--- src/rtl/mem_loader.sv ---
// Framed byte-stream boot loader: parses LEN(16, LE) | N x 32-bit LE words | CSUM
// and issues single-cycle word writes into a 2**ADDR_W x 32 program RAM port.
module mem_loader #(
    parameter int          ADDR_W    = 11,
    parameter int unsigned BASE_ADDR = 0
) (
    input  logic              clk,
    input  logic              reset,
    input  logic              start,
    input  logic [7:0]        din,
    input  logic              din_valid,
    output logic              din_ready,
    output logic              mem_we,
    output logic [ADDR_W-1:0] mem_addr,
    output logic [31:0]       mem_din,
    output logic              busy,
    output logic              done,
    output logic              error
);

    localparam logic [ADDR_W-1:0] BASE = BASE_ADDR[ADDR_W-1:0];
    localparam logic [16:0]       MAX_WORDS = 17'd1 << ADDR_W;

    typedef enum logic [2:0] {
        S_IDLE   = 3'd0,
        S_LEN_LO = 3'd1,
        S_LEN_HI = 3'd2,
        S_DATA   = 3'd3,
        S_CSUM   = 3'd4,
        S_FIN    = 3'd5
    } state_t;

    state_t              state_r;
    state_t              next_state_s;
    logic                accept_s;
    logic                active_next_s;
    logic [15:0]         len_full_s;
    logic                len_too_big_s;
    logic                last_word_s;
    logic [7:0]          len_lo_r;
    logic [15:0]         len_r;
    logic [1:0]          lane_r;
    logic [ADDR_W-1:0]   index_r;
    logic [23:0]         word_r;
    logic [7:0]          csum_r;

    function automatic logic [7:0] csum_add(input logic [7:0] acc, input logic [7:0] data);
        csum_add = acc + data;
    endfunction

    assign accept_s      = din_valid & din_ready;
    assign len_full_s    = {din, len_lo_r};
    assign len_too_big_s = ({1'b0, len_full_s} > MAX_WORDS);
    assign last_word_s   = ((17'(index_r) + 17'd1) == {1'b0, len_r});

    // Next-state decode; ready/busy are registered from the state being entered.
    always_comb begin
        next_state_s = state_r;
        case (state_r)
            S_IDLE: begin
                if (start) begin
                    next_state_s = S_LEN_LO;
                end else begin
                    next_state_s = S_IDLE;
                end
            end
            S_LEN_LO: begin
                if (accept_s) begin
                    next_state_s = S_LEN_HI;
                end else begin
                    next_state_s = S_LEN_LO;
                end
            end
            S_LEN_HI: begin
                if (!accept_s) begin
                    next_state_s = S_LEN_HI;
                end else if (len_too_big_s) begin
                    next_state_s = S_FIN;
                end else if (len_full_s == 16'd0) begin
                    next_state_s = S_CSUM;
                end else begin
                    next_state_s = S_DATA;
                end
            end
            S_DATA: begin
                if (accept_s && (lane_r == 2'd3) && last_word_s) begin
                    next_state_s = S_CSUM;
                end else begin
                    next_state_s = S_DATA;
                end
            end
            S_CSUM: begin
                if (accept_s) begin
                    next_state_s = S_FIN;
                end else begin
                    next_state_s = S_CSUM;
                end
            end
            S_FIN:   next_state_s = S_IDLE;
            default: next_state_s = S_IDLE;
        endcase
    end

    // Handshake-visible activity flag for the state being entered.
    always_comb begin
        active_next_s = 1'b0;
        case (next_state_s)
            S_LEN_LO, S_LEN_HI, S_DATA, S_CSUM: active_next_s = 1'b1;
            default:                            active_next_s = 1'b0;
        endcase
    end

    // State register with registered ready/busy.
    always_ff @(posedge clk or posedge reset) begin
        if (reset) begin
            state_r   <= S_IDLE;
            din_ready <= 1'b0;
            busy      <= 1'b0;
        end else begin
            state_r   <= next_state_s;
            din_ready <= active_next_s;
            busy      <= active_next_s;
        end
    end

    // Frame datapath: length capture, word assembly, write strobe and checksum verdict.
    always_ff @(posedge clk or posedge reset) begin
        if (reset) begin
            mem_we   <= 1'b0;
            mem_addr <= BASE;
            mem_din  <= 32'd0;
            done     <= 1'b0;
            error    <= 1'b0;
            len_lo_r <= 8'd0;
            len_r    <= 16'd0;
            lane_r   <= 2'd0;
            index_r  <= '0;
            word_r   <= 24'd0;
            csum_r   <= 8'd0;
        end else begin
            mem_we <= 1'b0;
            case (state_r)
                S_IDLE: begin
                    if (start) begin
                        done     <= 1'b0;
                        error    <= 1'b0;
                        csum_r   <= 8'd0;
                        index_r  <= '0;
                        lane_r   <= 2'd0;
                        len_lo_r <= 8'd0;
                        len_r    <= 16'd0;
                        word_r   <= 24'd0;
                    end
                end
                S_LEN_LO: begin
                    if (accept_s) begin
                        len_lo_r <= din;
                    end
                end
                S_LEN_HI: begin
                    if (accept_s) begin
                        len_r <= len_full_s;
                        if (len_too_big_s) begin
                            error <= 1'b1;
                        end
                    end
                end
                S_DATA: begin
                    if (accept_s) begin
                        csum_r <= csum_add(csum_r, din);
                        lane_r <= lane_r + 2'd1;
                        case (lane_r)
                            2'd0: word_r[7:0]   <= din;
                            2'd1: word_r[15:8]  <= din;
                            2'd2: word_r[23:16] <= din;
                            default: begin
                                // Lane 3 completes the word; the write fires next cycle.
                                mem_we   <= 1'b1;
                                mem_din  <= {din, word_r};
                                mem_addr <= BASE + index_r;
                                index_r  <= index_r + {{(ADDR_W-1){1'b0}}, 1'b1};
                            end
                        endcase
                    end
                end
                S_CSUM: begin
                    if (accept_s) begin
                        if (din == csum_r) begin
                            done <= 1'b1;
                        end else begin
                            error <= 1'b1;
                        end
                    end
                end
                default: begin
                end
            endcase
        end
    end

endmodule
--- config.mk ---
export PLATFORM = asap7
export DESIGN_NAME = mem_loader
export DESIGN_NICKNAME = d
export VERILOG_FILES = /design/src/rtl/mem_loader.sv
export SDC_FILE = /design/constraint.sdc
export NUM_CORES = 1
export LEC_CHECK = 0
export ABC_AREA = 1
export BUFFER_PORTS_ARGS = -buffer_cell BUFx4_ASAP7_75t_R
export CORE_ASPECT_RATIO = 0.75
export CORE_MARGIN = 1.2
export CORE_UTILIZATION = 42
export CORNER = TC
export CTS_CLUSTER_DIAMETER = 5
export DETAILED_ROUTE_END_ITERATION = 16
export PLACE_DENSITY_LB_ADDON = 0.08
export SLEW_MARGIN = 10
export SYNTH_ARGS = -nofsm -noshare
export SYNTH_HDL_FRONTEND = slang
export SYNTH_SLANG_ARGS = --single-unit
--- constraint.sdc ---
# times in ps, capacitances in fF
create_clock -name clk -period 627 [get_ports clk]
set_input_delay 125.4 -clock clk [delete_from_list [all_inputs] [get_ports clk]]
set_output_delay 125.4 -clock clk [all_outputs]
set_load 2 [all_outputs]
==> results of run 1 <==
through the flow:
stage	util (%)	instance area [µm²]	hold slack (ps)	cells	setup slack, ps
floorplan	-	93.6	54.8	728	183
global placement	49.9	101	57.9	860	151
finish	52.5	106	57.9	892	171
global route	52.5	106	58.7	892	156
detailed placement	49.9	101	58.0	860	152
CTS	52.5	106	57.6	892	191
worst max path at each step:
stage / to / slack [ps]
after floorplan: busy / 183
after global placement: csum_r[7] / 151
after detailed placement: csum_r[7] / 152
after CTS: mem_din[18] / 191
after global routing: mem_din[18] / 156
final: mem_din[18] / 171
where the power goes:
group,internal [mW],switching [mW],leakage [nW],total [mW]
clock network,0.153,0.0977,7.51,0.251
registers,0.240,0.0394,17.3,0.279
logic,0.111,0.167,54.9,0.278
cells in the mapped netlist:
cell type	number
INVx1	120
DFFASRHQNx1	119
AO21x1	73
AND3x1	57
NOR2x1	34
OAI21x1	33
OR3x1	27
BUFx2	22
NAND2x1	19
XOR2x2	15
AND2x2	14
AO22x1	14
AOI21x1	11
AND4x1	6
AO32x1	6
FAx1	6
NAND3x1	6
NOR2x2	5
INVx2	3
NAND2x2	3
NAND3x2	3
OA21x2	3
XNOR2x2	3
XOR2x1	2
AO21x2	1
AOI221x1	1
INVx3	1
OA211x2	1
OR4x1	1
TIEHIx1	1
area by class of cell:
| cell class | count | share of cell area [%] |
|---|---|---|
| clock inverter | 9 | 0.699 |
| clock buffer | 23 | 4.24 |
| multi-input combinational | 344 | 34.0 |
| tie | 119 | 4.89 |
| timing repair buffer | 64 | 6.07 |
| inverter | 124 | 5.21 |
| tap | 90 | 2.47 |
| sequential | 119 | 42.4 |
flip-flops by register name, indices dropped and copies added (netlist names):
signal	flops
mem_din	32
word_r	24
len_r	16
index_r	11
mem_addr	11
csum_r	8
len_lo_r	8
state_r	3
lane_r	2
busy	1
done	1
error	1
mem_we	1
layout by cell type, fill, tap and decap left out, drive strengths merged:
cell,netlist,layout
INV,124,133
DFFASRHQN,119,119
TIEHI,1,119
BUF,22,87
AO21,74,74
AND3,57,57
NOR2,39,39
OAI21,33,33
OR3,27,27
NAND2,22,22
XOR2,17,17
AND2,14,14
AO22,14,14
AOI21,11,11
NAND3,9,9
AO32,6,6
AND4,6,6
FA,6,6
XNOR2,3,3
OA21,3,3
OR4,1,1
OA211,1,1
AOI221,1,1
critical path: stages, from the launching register on:
cell and delay (ps):
DFFASRHQNx1 75, INVx1 25, AND3x1 53, BUFx3 59, AND2x2 60, INVx2 11
BUFx3 49, NOR2x1 25, AO21x1 22
routing by layer:
layer	track usage [%]	part of all wire (%)
M7	0	0
M6	0	0
M5	1.82	1.9
M4	2.45	10
M3	13.8	44
M2	20.4	44
kinds of logic after synthesis:
group,synth area share [%]
AO/OA/AOI/OAI,16.7
XOR/XNOR,3.66
adder cells (fa/ha/maj),1.38
buffers and inverters,8.03
flip-flops,51.0
other,0.0495
AND/OR/NAND/NOR,19.1
==> flow_summary.yaml, run 1 <==
synthesis:
  ys_seq_elements: 119
  ys_types: 30
  synth.largest_area_cell: "DFFASRHQNx1"
  ys.warnings.count: 1
  synth_top_area_share_pct: 51.0
  synth_area_leaders: "DFFASRHQNx1, AO21x1, INVx1, AND3x1, OAI21x1"
  seq_area_frac_synth_pct: 51.0
  synth_area_um2: 88.4
  syn_area_per_cell_um2: 0.145
  synth_cells: 610
timing:
  slew-limit-headroom_pct: 34.9
  tns_ps: 0
  fin_crit_sh_pct: 72.8
  slew_violations: 0
  fin_crit_ps: 456
  worstMarginPinSlew_ps: 208
  rsz0062_at_grt: "no"
  setup_violations: 0
  max_freq_ghz: 2.19
  finalHoldViolations: 0
  skew_ps: 5.92
pwr:
  leakagePower_nw: 79.7
  power.total_uw: 808
  irDropWorstVdd_mv: 2.93
  p_per_area_nw_per_um2: 7600
cts:
  cts-resized-gates: 0
  clkTransAtPathRegs_ps: 14
  cts_tree: "done"
  cts-buffers-inserted: 17
  clockRootBuffer: "BUFx4"
  holdBufCountCts: 0
  cts_num_sinks: 119
  clock_latency_ps: 84
  h-tree-depth: 4
  cts_setup_buffers: 0
  cts_buffer_depth: 2
critical_path:
  reg2reg_from: "state_r[1]"
  crit_fanout: 53
  r2r_slack_ps: 171
  reg2reg_to: "mem_din[18]"
  critPathKind: "reg2reg"
  crit_start: "state_r[1]"
  cp.arrival_ps: 518
  cp-start-kind: "flip-flop"
  endpoint_kind: "flip-flop"
  r2r_cells: 8
  cp.required_ps: 689
floorplan:
  initial_utilization_pct: 43.6
  core_area_um2: 203
  dieArea_um2: 287
  ioPinCount: 60
  dieHeight_um: 15.0
  dieWidth_um: 19.2
  num_rows: 45
finish:
  multiInputGateArea_um2: 36.2
  layout-drive-gt1-share_pct: 18.7
  seq_area_um2: 45.1
  syn_to_final_growth_pct: 20.3
  nFillCells: 1052
  final_nets: 807
  diodes: 0
placed_design:
  globalplace.congestion: 0.541
  port_buffers: 59
  place_hpwl_um: 1330
global_routing:
  grt_usage_pct: 7.78
  grt_pass1_vias: 5468
  grt_max_degree: 61
  gr-total-overflow: 0
  grt_pass1_wl_um: 2870
drt:
  dr_wl_m3_um: 790
  first_pass_iters: 4
  vias: 5928
  wire_per_inst_um: 2.00
  vias_per_cell: 6.65
  wl_m2_um: 779
  wl_m4_um: 178
  drt_iter0_drc: 164
  ant_nets: 0
  wl_um: 1780
  drc_errors: 0
job:
  maxCapViolCount: 0
worst_hold_path:
  min_path_cells: 1
  holdCritStartpoint: "word_r[21]"
  hold_end: "word_r[21]"
  hold_path_class: "reg2reg"
status:
  status: "finished clean"
No activity file was read; power rests on OpenSTA's default activity.
==> run 2, diff against run 1 <==
- ABC_AREA: 1 -> 0
- clock period: 627 -> 380 ps (I/O delays scaled with it)
==> run 2 against run 1 <==
Compared with the run above:
- the run now ends with setup timing unresolved
- wire length grew 0.34%
- sequential power grew 78%
- global-route usage grew 0.12 points
- count of clock-buffer cells in the layout grew 1
- core utilization shrank 0.31 points
- die area grew 1.1%
- clock skew shrank 1.4 ps
- non-clock buffer count grew 31
- worst hold slack lost 33 ps
- largest power group is now combinational cells
==> flow_summary.yaml, run 2 <==
drt:
  wl_m4_um: 169
  drc_errors: 0
  dr_wl_m3_um: 796
  wl_um: 1790
  drt_iter0_drc: 127
  first_pass_iters: 4
  ant_nets: 0
  vias: 6093
  vias_per_cell: 6.69
  wl_m2_um: 788
  wire_per_inst_um: 1.96
finish:
  final_nets: 829
  largestRegisters: "mem_din (32), word_r (24), len_r (16)"
  nFillCells: 1098
  mostFrequentLayoutCells: "DFFASRHQNx1, TIEHIx1, INVx1, BUFx4, OA21x2"
  syn_to_final_growth_pct: 21.5
  diodes: 0
  top_register: "mem_din"
  layout-drive-gt1-share_pct: 29.2
  finalNonFillerCells: 911
  largest_register_ffs: 32
synthesis:
  synth_top_area_share_pct: 50.4
  async_flop_share_pct: 100
  ys.warnings.count: 1
  synth.largest_area_cell: "DFFASRHQNx1"
  synth_area_um2: 89.6
  ys_types: 37
  syn_area_per_cell_um2: 0.146
  ys_top_cells_by_count: "DFFASRHQNx1, INVx1, NAND2x1, OA21x2, AO21x1"
  synth_most_common_cell: "DFFASRHQNx1"
  synth_area_leaders: "DFFASRHQNx1, OA21x2, NAND2x1, AO21x1, INVx1"
  synth_cells: 614
  ys_seq_elements: 119
  synth_ff_type: "DFFASRHQNx1"
  seq_area_frac_synth_pct: 50.4
timing:
  slew-limit-headroom_pct: 57.1
  skew_ps: 4.51
  rsz0062_at_grt: "yes"
  fin_crit_ps: 402
  tns_ps: -21.9
  fin_crit_sh_pct: 106
  worstMarginPinSlew_ps: 137
  layout_setup_ws_ps: -21.9
  finalHoldViolations: 0
  slew_violations: 0
  max_freq_ghz: 2.49
  setup_violations: 1
  holdWs_ps: 24.4
placed_design:
  place_inst: 884
  preCtsSetupSlack_ps: -62.2
  globalplace.congestion: 0.560
  port_buffers: 59
  place_hpwl_um: 1310
critical_path:
  cp.arrival_ps: 465
  cp-start-kind: "flip-flop"
  r2r_cells: 14
  cp.required_ps: 443
  cp-endpoint: "csum_r[7]"
  reg2reg_from: "csum_r[0]"
  endpoint_kind: "flip-flop"
  crit_fanout: 2
  reg2reg_to: "csum_r[7]"
  critPathKind: "reg2reg"
  r2r_slack_ps: -22
  crit_start: "csum_r[0]"
global_routing:
  grt_usage_pct: 7.90
  grtUsagem3_pct: 14.0
  top_usage_layer: "M2"
  grt_max_degree: 50
  grt_pass1_wl_um: 2920
  m2_usage_pct: 20.3
  gr-total-overflow: 0
  grt_pass1_vias: 5668
  grt_use_m4_pct: 3.01
cts:
  cts_buffer_depth: 2
  holdBufCountCts: 0
  cts_num_sinks: 119
  clock_latency_ps: 83
  clockRootBuffer: "BUFx4"
  clkTransAtPathRegs_ps: 14
  cts-buffers-inserted: 17
  cts_tree: "done"
  h-tree-depth: 4
worst_hold_path:
  hold_path_class: "in2async"
floorplan:
  ioPinCount: 60
  dieWidth_um: 19.3
  initial_utilization_pct: 42.9
  dieArea_um2: 290
  core_area_um2: 209
  dieHeight_um: 15.0
  num_rows: 46
pwr:
  power.total_mw: 1.41
  leakagePower_nw: 89.3
  irDropWorstVdd_mv: 3.87
  p_per_area_nw_per_um2: 13000
job:
  maxCapViolCount: 0
status:
  violations: "setup timing"
  status: "finished, violations left"
[run 2: worst min path at each step]
| stage | from | end | cells after the start |
|---|---|---|---|
| 6_report | reset | csum_r[0] | 2 |
| 5_1_grt | reset | csum_r[0] | 2 |
| 4_1_cts | reset | csum_r[0] | 2 |
| 3_5_place_dp | mem_addr[5] | mem_addr[5] | 1 |
| 3_3_place_gp | mem_addr[2] | mem_addr[2] | 1 |
| 2_1_floorplan | mem_addr[1] | mem_addr[1] | 1 |
[run 2: critical path, cell delays in order (launching register included)]
cell,delay (ps)
DFFASRHQNx1,62
INVx2,15
NAND2x2,13
FAx1,23
FAx1,29
INVx1,18
FAx1,23
INVx1,17
FAx1,22
INVx1,17
FAx1,30
FAx1,28
XOR2x2,42
AND3x1,24
AO21x1,16
[run 2: logic make-up after synthesis]
| kind of cell | share of synthesized area, % |
|---|---|
| AOI/OAI and AO/OA | 18.3 |
| and+or+nand+nor | 18.2 |
| xor gates and xnor gates | 3.94 |
| DFF | 50.4 |
| adders and majority gates | 1.51 |
| buffers and inverters | 7.64 |
| other | 0.0488 |
[run 2: timing repair]
item | in CTS | in global routing
endpoints found under the hold margin | 0 | 0
gates resized for setup | 1 | 0
setup endpoints to repair | 2 | 2
setup buffers | 0 | 0
pin swaps | 7 | 0
[run 2: routing by layer]
metal	share of wire (%)	up-vias
M1	-	2262
M2	44	3443
M3	45	343
M4	9.5	45
M5	1.9	0
M6	0	0
M7	0	-
[run 2: layout make-up]
class | count | area (µm²) | share of cell area (%)
Tap cell | 92 | 2.68 | 2.47
Timing Repair Buffer | 95 | 9.40 | 8.64
Sequential cell | 119 | 45.1 | 41.5
Multi-Input combinational cell | 366 | 37.6 | 34.6
Clock inverter | 3 | 0.219 | 0.201
Inverter | 93 | 4.13 | 3.79
Clock buffer | 24 | 4.42 | 4.06
Tie cell | 119 | 5.21 | 4.78
[run 2: power by group]
group | total [mW] | switching (mW) | internal, mW | leakage [nW]
Sequential | 0.498 | 0.0803 | 0.417 | 18.2
Combinational | 0.535 | 0.276 | 0.259 | 64.4
Clock | 0.380 | 0.143 | 0.237 | 6.66
Total | 1.41 | 0.499 | 0.914 | 89.3
[run 2: through the flow]
stage | utilization, % | area, µm²
global route | 52.2 | 109
floorplan | - | 95.0
CTS | 52.2 | 109
global placement | 49.9 | 104
detailed placement | 49.9 | 104
finish | 52.2 | 109
